**src/rtl/soundgen_pkg.sv**
```systemverilog
// Shared types and constants for the sound generator blocks.
package soundgen_pkg;
  localparam int SAMPLE_W  = 8;
  typedef logic signed [SAMPLE_W-1:0] sample_t;
  // One PWM frame covers the full magnitude range of a signed sample.
  localparam int FRAME_LEN = 1 << (SAMPLE_W - 1);
endpackage

```
**src/rtl/sample_holdreg.sv**
```systemverilog
// One-entry pending buffer between the upstream generator and the PWM frame loader.
// Ports:
//   clk, rst_n        clock, async active-low reset
//   data_i / valid_i  upstream sample and its valid
//   ready_o           slot empty (combinational from the full flag)
//   load_i            consume strobe from the frame boundary
//   data_o / valid_o  sample offered to the loader; when empty, an incoming
//                     sample is passed straight through so a transfer on the
//                     boundary cycle is loaded on that same edge
module sample_holdreg
  import soundgen_pkg::*;
#(
  parameter int W = SAMPLE_W
) (
  input  logic         clk,
  input  logic         rst_n,
  input  logic [W-1:0] data_i,
  input  logic         valid_i,
  output logic         ready_o,
  input  logic         load_i,
  output logic [W-1:0] data_o,
  output logic         valid_o
);
  logic         full_q, full_d;
  logic [W-1:0] data_q, data_d;
  logic         xfer;

  assign ready_o = !full_q;
  assign xfer    = valid_i && !full_q;
  assign valid_o = full_q || valid_i;
  assign data_o  = full_q ? data_q : data_i;

  always_comb begin
    full_d = full_q;
    data_d = data_q;
    if (xfer) begin
      data_d = data_i;
      // Accepted and loaded on the same edge: never becomes pending.
      full_d = !load_i;
    end else if (load_i) begin
      full_d = 1'b0;
    end
  end

  always_ff @(posedge clk or negedge rst_n) begin
    if (!rst_n) begin
      full_q <= 1'b0;
      data_q <= '0;
    end else begin
      full_q <= full_d;
      data_q <= data_d;
    end
  end
endmodule

```
**src/rtl/pwm_dac.sv**
```systemverilog
// Differential PWM output stage. Each signed sample is rendered as one frame of
// 2^(WIDTH-1) slots; the magnitude sets the pulse width on pwm_pos (positive)
// or pwm_neg (negative). One sample is buffered ahead in sample_holdreg.
// Ports:
//   clk, rst_n                  clock, async active-low reset
//   sample / sample_valid       upstream two's-complement sample
//   sample_ready                pending slot empty
//   pwm_pos / pwm_neg           registered pin drive
//   frame_start                 high in slot 0 of every frame
//   underrun                    high in slot 0 of a frame replaying the old sample
module pwm_dac
  import soundgen_pkg::*;
#(
  parameter int WIDTH = SAMPLE_W
) (
  input  logic             clk,
  input  logic             rst_n,
  input  logic [WIDTH-1:0] sample,
  input  logic             sample_valid,
  output logic             sample_ready,
  output logic             pwm_pos,
  output logic             pwm_neg,
  output logic             frame_start,
  output logic             underrun
);
  localparam int SW = WIDTH - 1;

  // slot_q is the slot whose pin values are computed this cycle and appear
  // on the registered pins after the next edge.
  logic [SW-1:0]    slot_q, slot_d;
  logic [WIDTH-1:0] act_q, act_d;
  logic             first_q;   // suppresses underrun on the first frame after reset
  logic             pos_q, neg_q, fs_q, ur_q;
  logic             pos_d, neg_d, fs_d, ur_d;

  logic             boundary, load, hold_vld, is_neg;
  logic [WIDTH-1:0] hold_data, mag_raw;
  logic [SW-1:0]    mag;

  sample_holdreg #(.W(WIDTH)) u_hold (
    .clk     (clk),
    .rst_n   (rst_n),
    .data_i  (sample),
    .valid_i (sample_valid),
    .ready_o (sample_ready),
    .load_i  (load),
    .data_o  (hold_data),
    .valid_o (hold_vld)
  );

  assign boundary = (slot_q == '0);
  assign load     = boundary && hold_vld;
  assign act_d    = load ? hold_data : act_q;
  assign slot_d   = slot_q + SW'(1);

  // |act| saturated to FRAME-1, so the last slot is always dead and the most
  // negative sample maps to a full-minus-one pulse.
  assign is_neg  = act_d[WIDTH-1];
  assign mag_raw = is_neg ? ('0 - act_d) : act_d;
  assign mag     = mag_raw[WIDTH-1] ? '1 : mag_raw[SW-1:0];

  assign pos_d = !is_neg && (act_d != '0) && (slot_q < mag);
  assign neg_d = is_neg && (slot_q < mag);
  assign fs_d  = boundary;
  assign ur_d  = boundary && !hold_vld && !first_q;

  always_ff @(posedge clk or negedge rst_n) begin
    if (!rst_n) begin
      slot_q  <= '0;
      act_q   <= '0;
      first_q <= 1'b1;
      pos_q   <= 1'b0;
      neg_q   <= 1'b0;
      fs_q    <= 1'b0;
      ur_q    <= 1'b0;
    end else begin
      slot_q  <= slot_d;
      act_q   <= act_d;
      first_q <= 1'b0;
      pos_q   <= pos_d;
      neg_q   <= neg_d;
      fs_q    <= fs_d;
      ur_q    <= ur_d;
    end
  end

  assign pwm_pos     = pos_q;
  assign pwm_neg     = neg_q;
  assign frame_start = fs_q;
  assign underrun    = ur_q;
endmodule

```
**config.mk**
```make
export PLATFORM = ihp-sg13g2
export DESIGN_NAME = pwm_dac
export DESIGN_NICKNAME = d
export VERILOG_FILES = /design/src/rtl/soundgen_pkg.sv /design/src/rtl/sample_holdreg.sv /design/src/rtl/pwm_dac.sv
export SDC_FILE = /design/constraint.sdc
export NUM_CORES = 1
export LEC_CHECK = 0
export ABC_AREA = 1
export BUFFER_PORTS_ARGS = -buffer_cell sg13g2_buf_2
export CORE_MARGIN = 20
export CORE_UTILIZATION = 45
export CTS_BUF_LIST = sg13g2_buf_8
export CTS_CLUSTER_DIAMETER = 50
export DETAILED_ROUTE_END_ITERATION = 8
export GPL_ROUTABILITY_DRIVEN = 0
export PLACE_DENSITY = 0.65
export SLEW_MARGIN = 20
export SYNTH_ARGS = -nofsm -noshare
export SYNTH_HDL_FRONTEND = slang
export SYNTH_SLANG_ARGS = --single-unit
```
**constraint.sdc**
```tcl
create_clock -name clk -period 2.1 [get_ports clk]
set_clock_uncertainty 0.05 [all_clocks]
set_input_delay 0.42 -clock clk [delete_from_list [all_inputs] [get_ports clk]]
set_output_delay 0.42 -clock clk [all_outputs]
set_load 0.01 [all_outputs]
```
==> results of run 1 <==
[final cells by class]
class | count | share of cell area [%]
clock inverter | 3 | 0.533
multi-input combinational | 116 | 33.7
clock buffer | 9 | 6.93
timing repair buffer | 28 | 7.64
inverter | 25 | 4.56
tie | 1 | 0.237
sequential | 29 | 46.4
[worst min-delay path, delay by kind of cell (launching register included)]
family	cells	cell delay (ns)
AND/OR/NAND/NOR	1	0.04
buffers and inverters	1	0.03
flip-flops	1	0.16
[path summary, 6_finish.rpt]
check	start	to	cells after the start
hold / removal	first_q	underrun	2
setup reg to reg	slot_q[2]	pwm_neg	16
setup / recovery	slot_q[2]	pwm_neg	16
min in group asynchronous	rst_n	slot_q[5]	1
max in group asynchronous	rst_n	act_q[1]	3
hold reg to reg	first_q	underrun	2
[repair_timing]
item	CTS	global route
setup buffers	0	1
resized for setup	0	2
endpoints found under the setup margin	0	2
[cells by family after synthesis]
kind of cell | after synthesis | synth area share, %
AOI/OAI and AO/OA | 33 | 11.3
xor gates and xnor gates | 9 | 4.95
buffers and inverters | 29 | 6.74
DFF | 29 | 53.9
other | 1 | 0.275
and+or+nand+nor | 74 | 22.8
[metrics by stage]
step | hold WS, ns | power (W)
after floorplan | 0.196 | 0.000788
after global placement | 0.214 | 0.000807
after detailed placement | 0.207 | 0.000809
after CTS | 0.225 | 0.00129
after global routing | 0.235 | 0.00132
final | 0.221 | 0.00128
[registers in the layout, indices dropped and copies added (netlist names)]
name,count
pwm_neg,1
first_q,1
pwm_pos,1
underrun,1
slot_q,7
u_hold.data_q,8
u_hold.full_q,1
frame_start,1
act_q,8
[report_power, final]
part / total (W) / internal (W) / switching (W)
clock: 0.000480 / 0.000318 / 0.000162
combinational: 0.0000376 / 0.0000158 / 0.0000218
sequential: 0.000765 / 0.000759 / 0.00000630
total: 0.00128 / 0.00109 / 0.000190
[synthesized netlist by cell type, types with 2 or more instances]
cell / number / area, sq um
nand2_2: 4 / 43.5
dfrbpq_1: 29 / 1420
o21ai_1: 25 / 227
nand3_1: 5 / 45.4
a21oi_1: 8 / 72.6
xnor2_1: 8 / 116
inv_1: 23 / 125
nor2_1: 12 / 87.1
buf_1: 2 / 14.5
nand2b_1: 6 / 54.4
nor2_2: 3 / 32.7
nand2_1: 39 / 283
inv_2: 2 / 14.5
[metal layers]
layer | global-route usage, % | vias up | part of all wire, %
Metal2 | 11.5 | 486 | 58
Metal1 | - | 638 | -
Metal3 | 7.06 | 7 | 41
Metal5 | 0 | - | 0
Metal4 | 0 | 0 | 0.52
==> flow_results.org, run 1 <==
** Outcome
- Outcome :: finished, final reports clean

** Synthesis
- Synthesis handed over a netlist of 175 instances.
- In this run, distinct cell masters in the synthesized netlist total 22.
- Average instance area after synthesis :: 15.1 sq um
- When the netlist entered floorplanning its net count stood at 186.
- Flip-flop cell with the highest count after synthesis :: dfrbpq_1
- For this run, the number of Yosys warnings is 1.
- In this run, synthesis produced a sequential element count of 29.
- In this run the cell area of the synthesized design comes to 2640 sq um.
- The share of the Yosys chip area taken by registers is 53.9%.

** Setup path
- CP dominant cell by count :: nand2_2
- Grouping stages by cell kind, the critical path spends the most delay in simple AND/OR/NAND/NOR gates.
- Type of element launching the critical path :: register
- Setup slack on the worst flop-to-flop path :: 0.16 ns
- Worst setup path category :: register to register
- Along the worst path, the maximum fanout reaches 8.
- CP required :: 2.09 ns
- Buffering stage count on the worst path with inverters included :: 3
- For this design, the slowest cell found on the critical path is dfrbpq_1.
- Crit path capture type :: register
- On the worst path, the slowest cell contributes a delay of 0.22 ns.
- For the worst setup path, the data arrival time is 1.94 ns.
- Cells along the critical path :: nor2_2, nand2_1, nor2_2, nand2_2, buf_2, o21ai_1, buf_1, buf_1, nor2_1, xnor2_1, nand3_1, and2_1, nand2_1, nand2_2, nand2_2, a21oi_1

** Clocking
- Clock-pin slew was measured on the worst setup and hold paths at 0.02 ns.
- Clock buffers created by TritonCTS :: 9
- H-tree depth :: 3
- Clock tree from TritonCTS :: done
- Root buffer selected by CTS :: buf_8
- Maximum count of clock buffers along a single path :: 2
- The later pin in the worst-skew pair is clocked with a latency of 0.17 ns.
- Clock sinks :: 29
- The number of hold buffers added after CTS was 0.

** Routing
- In the routed design, unresolved DRC markers number 0.
- The routed layout has 1131 vias.
- Wire length on Metal4 :: 21 um
- The count of nets left with antenna violations once routing finished came out at 0.
- Routed Metal3 length :: 1.67 mm
- After the first detailed-routing iteration, the DRC count stood at 78.
- Drt pass-1 iters :: 4
- Routed WL per cell :: 19.3 um
- Dividing the detail-routed via count by the number of cells gives 5.36.
- Overall routed net length :: 4.06 mm
- For this block, wires on Metal2 add up to 2.37 mm.

** Power
- Cell Pwr Density :: 419 nW/um^2
- Maximum vdd ir drop :: 4.74 mV
- In this run the static leakage power is 167 nW.

** STA
- The max-fanout violation count was 0.
- The worst pin sits at a relative slew slack of 90.2%.
- Dividing the final minimum period by the clock period gives 92.5%.
- The number of max-slew violations in the final report came to 0.
- The hold violation count in the final report came to 0.
- Counting I/O delays and the setup requirement, the final critical path takes 1.94 ns.
- For this run, the top clock speed supported by timing is 515 MHz.
- Setup slack on the critical path of the routed design comes to 0.158 ns.
- Least-Margin Pin Slew :: 0.245 ns
- Sum Neg Setup Slack :: 0 ns
- Setup violations, final :: 0

** Floorplanning
- Die height :: 117 um
- Number of placement rows :: 19
- Placeable Area :: 5480 sq um
- Starting utilization of the core area :: 48.1%
- The die covers 13600 sq um.
- Floorplan die width :: 117 um
- During I/O placement, the number of pins put on the boundary was 16.
- Across the placement rows, the number of tap cells is 0.

** Place
- After detailed placement, the total cell area comes to 2820 sq um.
- Once detailed placement completed, the half-perimeter wirelength came to 3.08 mm.
- # port buffers :: 15
- Setup WS pre-CTS :: 0.0155 ns
- Cell count after placement :: 198

** Layout
- Summing all multi-input logic gate instances after layout gives 1030 sq um.
- Most common library cell in the layout ignoring fill and taps :: nand2_1
- Final Instance Area :: 3060 sq um
- Final cell utilization of the core :: 55.9%
- Cells with a size suffix above 1 make up 17.1% of the layout.
- 0 antenna diodes ended up in the layout.
- For this run, the number of standard cells in the final layout without fillers is 211.
- Commonest non-fill, non-tap cells in the layout :: 39 x nand2_1, 29 x dfrbpq_1, 26 x inv_1
- After filler insertion, the fill cell instance count of the layout stands at 318.
- Relative to the synthesized area, the layout overhead comes to 16.1%.
- Register Area :: 1420 sq um
- At the end of the flow, the number of nets in the layout was 221.

** Global route
- Number of antenna violations at the first check in global routing :: 0
- First-pass GRT wire length :: 6.67 mm
- Largest net degree at the start of global routing :: 9
- All-Layer GR Usage :: 4.50%
- Overall overflow remaining after global route :: 0
- Vias in the first global route :: 1146

** Job
- Maximum Capacitance Violations :: 0

** Hold path
- Hold crit path type :: register to register
No activity file was read; power rests on OpenSTA's default activity.
==> run 2, diff against run 1 <==
- RECOVER_POWER: default -> 50
==> run 2 against run 1 <==
Sequential share of layout area up 0.14 points; utilization down 0.17 points; critical path type unchanged; critical path depth unchanged; wire length down 0.22%; critical endpoint unchanged; largest cell class unchanged.
==> flow_results.org, run 2 (same netlist as run 1, synthesis figures left out) <==
** STA
- Final Hold Fails :: 0 (unchanged)
- The number of max-slew violations in the final report came to 0 (unchanged).
- The maximum achievable frequency came to 515 MHz (about the same).
- The transition time of the tightest slew-check pin was 0.245 ns (unchanged).
- The final critical-path required period was 1.94 ns (-0.000195 ns).
- Final cycle utilization of the critical path :: 92.5% (about the same)
- The max-fanout violation count is 0 (unchanged).
- Max-Slew Margin vs Limit :: 90.2% (unchanged)
- The worst hold slack was 0.221 ns (+0.0000100 ns).
- The setup violation total in the final timing report was 0 (unchanged).

** Setup path
- The worst setup path is captured at a register.
- Worst setup path category :: register to register
- The arrival time reported for the critical path endpoint is 1.94 ns (about the same).
- The data required time of the worst path is 2.09 ns (about the same).
- Type of element launching the critical path :: register
- CP Max Fanout :: 8 (unchanged)
- FF-to-FF Start :: slot_q[2]
- In this run the worst setup path begins at slot_q[2].
- The depth of the worst register-to-register path was 16 (unchanged).

** Power
- The power density normalized to cell area is 420 nW/um^2 (+0.24%).
- The leakage power came to 167 nW (about the same).
- The overall power came to 0.00128 W (about the same).
- The worst-case vdd ir drop is 4.74 mV (about the same).

** Floorplanning
- The die boundary width came to 117 um (unchanged).
- Die ar. :: 13600 sq um (unchanged)
- The total number of placement rows is 19 (unchanged).
- The boundary pin count was 16 (unchanged).
- The area of the core was 5480 sq um (unchanged).
- The initial cell density of the core was 48.1% (unchanged).
- The count of inserted tapcells came to 0 (unchanged).
- The die height came to 117 um (unchanged).

** Job
- Maximum Capacitance Violations :: 0 (unchanged)

** Layout
- Ratio of cells with drive above 1 in the final layout :: 14.7% (-2.4 points)
- Most common library cell in the layout ignoring fill and taps :: nand2_1
- Registers with the most flip-flops :: act_q (8), u_hold.data_q (8), slot_q (7)
- The final-layout fill cell count was 321 (+0.94%).
- Commonest non-fill, non-tap cells in the layout :: 39 x nand2_1, 29 x dfrbpq_1, 26 x inv_1
- Layout Area Growth over Synthesis :: 15.7%
- The number of antenna repair diodes is 0 (unchanged).
- Register Area :: 1420 sq um (unchanged)
- The count of nets after finishing is 221 (unchanged).
- Area taken by multi-input logic gates :: 1030 sq um (unchanged)

** Global route
- Global-route Metal3 utilization :: 7.06% (unchanged)
- After global routing, the most crowded layer is Metal2.
- All-Layer GR Usage :: 4.50% (unchanged)
- The global routing usage on Metal4 was 0% (unchanged).
- The maximum number of pins on one net before global-route repair was 9 (unchanged).
- Global-route track usage on Metal2 :: 11.5% (unchanged)
- The global-route wire length before repair was 6.67 mm (unchanged).
- The sum of overflow across all layers after global routing was 0 (unchanged).
- The number of global-route vias before repair is 1146 (unchanged).
- The number of antenna violations at the first check in global routing came to 0 (unchanged).

** Routing
- Drt pass-1 iters :: 4 (unchanged)
- Number of vias in the routed layout :: 1133 (+0.18%)
- The routed length on Metal2 is 2.36 mm (-0.17%).
- The number of design-rule violations left by the first detailed-router iteration is 78 (unchanged).
- The Metal4 wirelength from detailed routing was 21 um (unchanged).
- The total wire length after detailed routing is 4.06 mm (-0.22%).
- Average via count per standard cell :: 5.37 (+0.18%)
- The DRC violation count after routing came to 0 (unchanged).
- The post-detailed-route wirelength per cell was 19.2 um (-0.22%).
- Routed Metal3 length :: 1.67 mm (-0.30%)
- The number of routed nets with antenna violations was 0 (unchanged).

** Place
- The post-DP HPWL was 3.08 mm (unchanged).
- The quantity of I/O buffers inserted on ports was 15 (unchanged).

** Clocking
- The CTS clock-pin slew for the worst setup and hold paths came to 0.02 ns (about the same).
- Clock buffers created by TritonCTS :: 9 (unchanged)
- Clock tree from TritonCTS :: done
- The tree is rooted in a buf_8.
- H-tree depth :: 3 (unchanged)
- Source-to-sink clock delay at the later pin of the worst-skew pair :: 0.17 ns (about the same)
- # hold bufs at CTS :: 0 (unchanged)
- Maximum count of clock buffers along a single path :: 2 (unchanged)
- Clock sinks :: 29 (unchanged)

** Hold path
- Start point of the worst min-delay path :: first_q
- The number of cells on the worst hold path is 2 (unchanged).
- The tightest min-delay check is of the register to register type.

** Outcome
- The flow ran to the end, and the final reports show no timing, DRC or antenna violations.
[run 2: cell count changes in the layout (fill, tap and decap cells not counted)]
cell / delta
buf_1: +5
buf_2: -5
[run 2: through the flow]
stage	std cells	util (%)	area (sq um)	worst slack (ns)	setup TNS, ns
2_1_floorplan	175	-	2640	0.363	0
3_3_place_gp	198	51.5	2820	0.108	0
3_5_place_dp	198	51.5	2820	0.0155	0
4_1_cts	210	55.7	3050	0.125	0
5_1_grt	211	55.7	3050	-0.0143	-0.0279
6_report	211	55.7	3050	0.158	0
[run 2: layer usage]
layer   part of all wire (%)  up-vias
Metal2                    58      488
Metal1                     -      638
Metal5                     0        -
Metal3                    41        7
Metal4                  0.52        0
[run 2: cell type report]
cell class,count,area share (%)
Sequential cell,29,46.5
Multi-Input combinational cell,116,33.8
Timing Repair Buffer,28,7.37
Clock buffer,9,6.95
Inverter,25,4.58
Clock inverter,3,0.535
Tie cell,1,0.238
[run 2: critical path, stage by stage, from the launching register on]
cell and delay (ns):
dfrbpq_1 0.22, nor2_2 0.06, nand2_1 0.09, nor2_2 0.13, nand2_2 0.12, buf_2 0.14, o21ai_1 0.21, buf_1 0.15
buf_1 0.10, nor2_1 0.05, xnor2_1 0.13, nand3_1 0.10, and2_1 0.09, nand2_1 0.05, nand2_2 0.05, nand2_2 0.04
a21oi_1 0.06
[run 2: repair_timing]
| item | CTS | global route |
|---|---|---|
| gates resized for setup | 0 | 2 |
| setup buffers | 0 | 1 |
| endpoints found under the setup margin | 0 | 2 |
[run 2: power by group]
part           total [W]  switching, W  internal (W)
clock network   0.000479      0.000162      0.000318
registers       0.000765    0.00000628      0.000759
logic          0.0000374     0.0000218     0.0000156
[run 2: final timing paths]
path | endpoint | slack [ns]
worst max-delay path | pwm_neg | 0.16
worst min-delay path | underrun | 0.22
worst max register to register | pwm_neg | 0.16
worst min register to register | underrun | 0.22
max in group asynchronous | act_q[1] | 1.09
min in group asynchronous | slot_q[5] | 0.43
==> run 3, diff against run 2 <==
- PLACE_DENSITY: 0.65 -> default
- SYNTH_HIERARCHICAL: default -> 1
==> run 3 against run 2 <==
Clock power shrank 1%; synthesized cell count grew 11%; highest routed layer is now Metal5; synthesized area grew 9.4%; final area grew 4.6%; flip-flop and latch count is the same; register-to-register slack gained 0.07 ns; combinational power grew 11%; critical endpoint unchanged; wire length grew 9.7%; utilization shrank 2.7 points; total power shrank 0.13%.
==> flow_results.org, run 3 <==
** Clocking
- Post-CTS Setup Inserts :: 0 (unchanged)
- Resized Gates After CTS :: 0 (unchanged)
- Root buffer selected by CTS :: buf_8
- # hold bufs at CTS :: 0 (unchanged)
- Source-to-sink clock delay at the later pin of the worst-skew pair :: 0.16 ns (about the same)
- Clock transition at the register clock pins on the worst setup and hold paths after CTS :: 0.02 ns (about the same)
- TritonCTS built the clock tree.
- Maximum count of clock buffers along a single path :: 2 (unchanged)
- H-tree depth :: 3 (unchanged)
- The total clock buffers created by CTS came to 9 (unchanged).
- Clock sinks :: 29 (unchanged)

** Setup path
- Worst setup path category :: register to register
- CP Max Fanout :: 8 (unchanged)
- The critical path depth in cells is 16 (unchanged).
- Buffering stage count on the worst path with inverters included :: 2 (-1)
- CP dominant cell by count :: nand2_2
- Crit path capture type :: register
- The critical path's largest stage delay was 0.22 ns (about the same).
- The critical path goes through nor2_1, nand2_2, nor2_2, nand2_2, buf_1, o21ai_1, nor3_2, nand4_1, buf_1, a21oi_1, nor2_1, nand2_1, nand2_2, nand2_2, nand2_2, a21oi_1.
- On the critical path, the stage with the largest delay is an instance of o21ai_1.
- The depth of the worst register-to-register path is 16 (unchanged).
- CP required :: 2.08 ns (about the same)
- Category of cells accounting for the largest share of critical-path delay :: simple AND/OR/NAND/NOR gates
- Beginning of the critical path :: slot_q[5]
- The worst setup path is launched from a register.
- The arrival time reported for the critical path endpoint came to 1.85 ns (-0.09 ns).
- FF-to-FF Start :: slot_q[5]

** Synthesis
- By count the netlist is led by 47 x nand2_1, 29 x dfrbpq_1, 28 x inv_1.
- Cell accounting for the most synthesized area :: dfrbpq_1
- In the post-synthesis netlist, the cell with the most instances is nand2_1.
- The summed instance area of the synthesized netlist came to 2890 sq um (+9.4%).
- The synthesized-area fraction occupied by xor and xnor cells was 4.02% (-0.93 points).
- Number of distinct standard cells referenced by the synthesized netlist :: 22 (unchanged)
- Net count after synthesis :: 205 (+10%)
- Simple-gate share of the synthesized area :: 26.6% (+3.8 points)
- Number of synthesized register bits :: 29 (unchanged)
- Main combinational cell family by area after synthesis :: simple AND/OR/NAND/NOR gates
- Number of warnings printed during yosys synthesis :: 4 (+3)
- The share of synthesized area spent on multiplexers was 0% (unchanged).
- The portion of the post-synthesis area used by sequential elements was 49.2% (-4.6 points).
- Flip-flop cell with the highest count after synthesis :: dfrbpq_1
- Gate Count Post-Synth :: 194 (+11%)
- Synthesized-area fraction occupied by ao, oa, aoi and oai cells :: 8.67% (-2.7 points)
- Largest cells by area after synthesis :: dfrbpq_1 49%, nand2_1 12%, o21ai_1 5.3%
- Average instance area after synthesis :: 14.9 sq um (-1.3%)
- Area share of the largest cell type after synthesis :: 49.2% (-4.6 points)

** Power
- Standby leakage power :: 191 nW (+14%)
- The power density normalized to cell area came to 401 nW/um^2 (-4.6%).
- Maximum vdd ir drop :: 3.19 mV (-33%)

** Global route
- The number of global-route vias before repair was 1324 (+16%).
- The sum of overflow across all layers after global routing was 0 (unchanged).
- Largest net degree at the start of global routing :: 9 (unchanged)
- All-Layer GR Usage :: 4.93% (+0.42 points)
- The number of antenna violations at the first check in global routing was 0 (unchanged).
- First-pass GRT wire length :: 7.61 mm (+14%)

** STA
- Setup repair after global routing left no endpoint under its margin.
- Sum Neg Setup Slack :: 0 ns (unchanged)
- Final Hold Fails :: 0 (unchanged)
- The number of max-slew violations in the final report is 0 (unchanged).
- Pins over their fanout limit :: 0 (unchanged)
- The transition time of the tightest slew-check pin was 0.330 ns (+0.0852 ns).
- The setup violation total in the final timing report came to 0 (unchanged).
- The max-slew headroom at the worst pin is 86.9% (-3.4 points).
- The setup slack of the critical path after layout was 0.232 ns (+0.0737 ns).
- Highest Clock Rate :: 535 MHz (+3.9%)
- The post-route clock period utilization came to 88.9% (-3.5 points).
- Minimum clock period after layout :: 1.87 ns (-0.0737 ns)

** Routing
- Number of remaining DRC errors :: 0 (unchanged)
- DRC marker count from the first detailed-route iteration :: 39 (-50%)
- Number of vias in the routed layout :: 1258 (+11%)
- The post-detailed-route wirelength per cell was 19.5 um (+1.6%).
- The via-per-instance ratio was 5.52 (+2.8%).
- The number of routed nets with antenna violations was 0 (unchanged).
- Drt pass-1 iters :: 4 (unchanged)
- Overall routed net length :: 4.45 mm (+9.7%)

** Place
- The post-placement cell area came to 2970 sq um (+5.3%).
- Cell count after placement :: 216 (+9.1%)
- # port buffers :: 15 (unchanged)
- The post-DP HPWL came to 3.40 mm (+11%).
- The worst slack after detailed placement came to 0.0889 ns (+0.0734 ns).

** Hold path
- Hold crit path type :: register to register
- The worst hold path begins at first_q.
- Worst hold path cell count :: 2 (unchanged)

** Floorplanning
- The total number of placement rows is 20 (+1).
- Floorplan die width :: 120 um (+3.0%)
- The count of inserted tapcells came to 0 (unchanged).
- The die footprint is 14400 sq um (+6.1%).
- Die height :: 120 um (+3.0%)
- The boundary pin count is 16 (unchanged).
- The initial cell density of the core came to 47.9% (-0.21 points).
- Placeable Area :: 6020 sq um (+9.9%)

** Layout
- The number of antenna repair diodes was 0 (unchanged).
- The count of non-filler cells in the finished layout was 228 (+8.1%).
- The share of layout cells above drive strength 1 came to 15.8% (+1.1 points).
- Post-layout net count :: 238 (+7.7%)
- Leaving out fill and tap cells, the most frequent cell in the layout is nand2_1.
- Relative to the synthesized area, the layout overhead comes to 10.7%.
- In the final layout, the registers with the most flip-flops are act_q (8), u_hold/data_q (8), slot_q (7).
- In the layout the commonest cells are 47 x nand2_1, 31 x inv_1, 29 x dfrbpq_1.
- The design area was 3200 sq um (+4.6%).

** Outcome
- Outcome :: finished, final reports clean

** Job
- Maximum Capacitance Violations :: 0 (unchanged)
==> run 3: cell types whose count changed after synthesis, moves of 2 or more <==
cell	before	now
buf_8	0	3
inv_1	23	28
buf_1	2	0
nand3_1	5	15
nand2_1	39	47
o21ai_1	25	17
nand2_2	4	8
==> run 3: worst paths after layout <==
| kind | to | slack [ns] |
|---|---|---|
| worst max-delay path | pwm_neg | 0.23 |
| worst min-delay path | underrun | 0.21 |
| worst max register to register | pwm_neg | 0.23 |
| worst min register to register | underrun | 0.21 |
| max in group asynchronous | u_hold/data_q[0] | 1.14 |
| min in group asynchronous | pwm_neg | 0.54 |
==> run 3: cells by family (layout without fill, tap and decap cells) <==
group / count (synthesis) / count (layout)
xor gates and xnor gates: 8 / 8
DFF: 29 / 29
AOI/OAI and AO/OA: 27 / 27
buffers and inverters: 36 / 70
and+or+nand+nor: 93 / 93
other: 1 / 1
==> run 3: layout make-up <==
class	count	area, sq um
flip-flops and latches	29	1420
tie cells	1	7.26
inverters	30	178
clock inverters	3	16.3
multi-input cells	128	1140
fillers	358	2830
repair buffers	28	225
clock buffers	9	212
==> run 3: per-layer routing <==
metal / vias to the layer above / track usage, % / wire length, um
Metal5: - / 0 / 12
Metal4: 2 / 0 / 91
Metal3: 24 / 7.81 / 1990
Metal2: 541 / 12.5 / 2350
Metal1: 691 / - / -
==> run 3: tightest hold or removal path, stage by stage (launching register included) <==
cell      delay, ns
dfrbpq_1       0.17
inv_1          0.03
nor4_1         0.03
==> run 3: per-stage QoR <==
step,hold WS (ns),power [W],util (%)
final,0.214,0.00128,53.0
after detailed placement,0.215,0.000812,49.3
after floorplan,0.196,0.000792,-
after global routing,0.238,0.00132,53.0
after CTS,0.222,0.00129,53.1
after global placement,0.210,0.000810,49.3
==> run 3: report_power, final <==
group | internal [W] | switching [W] | total (W)
logic | 0.0000160 | 0.0000255 | 0.0000415
registers | 0.000759 | 0.00000554 | 0.000765
clock network | 0.000317 | 0.000157 | 0.000474
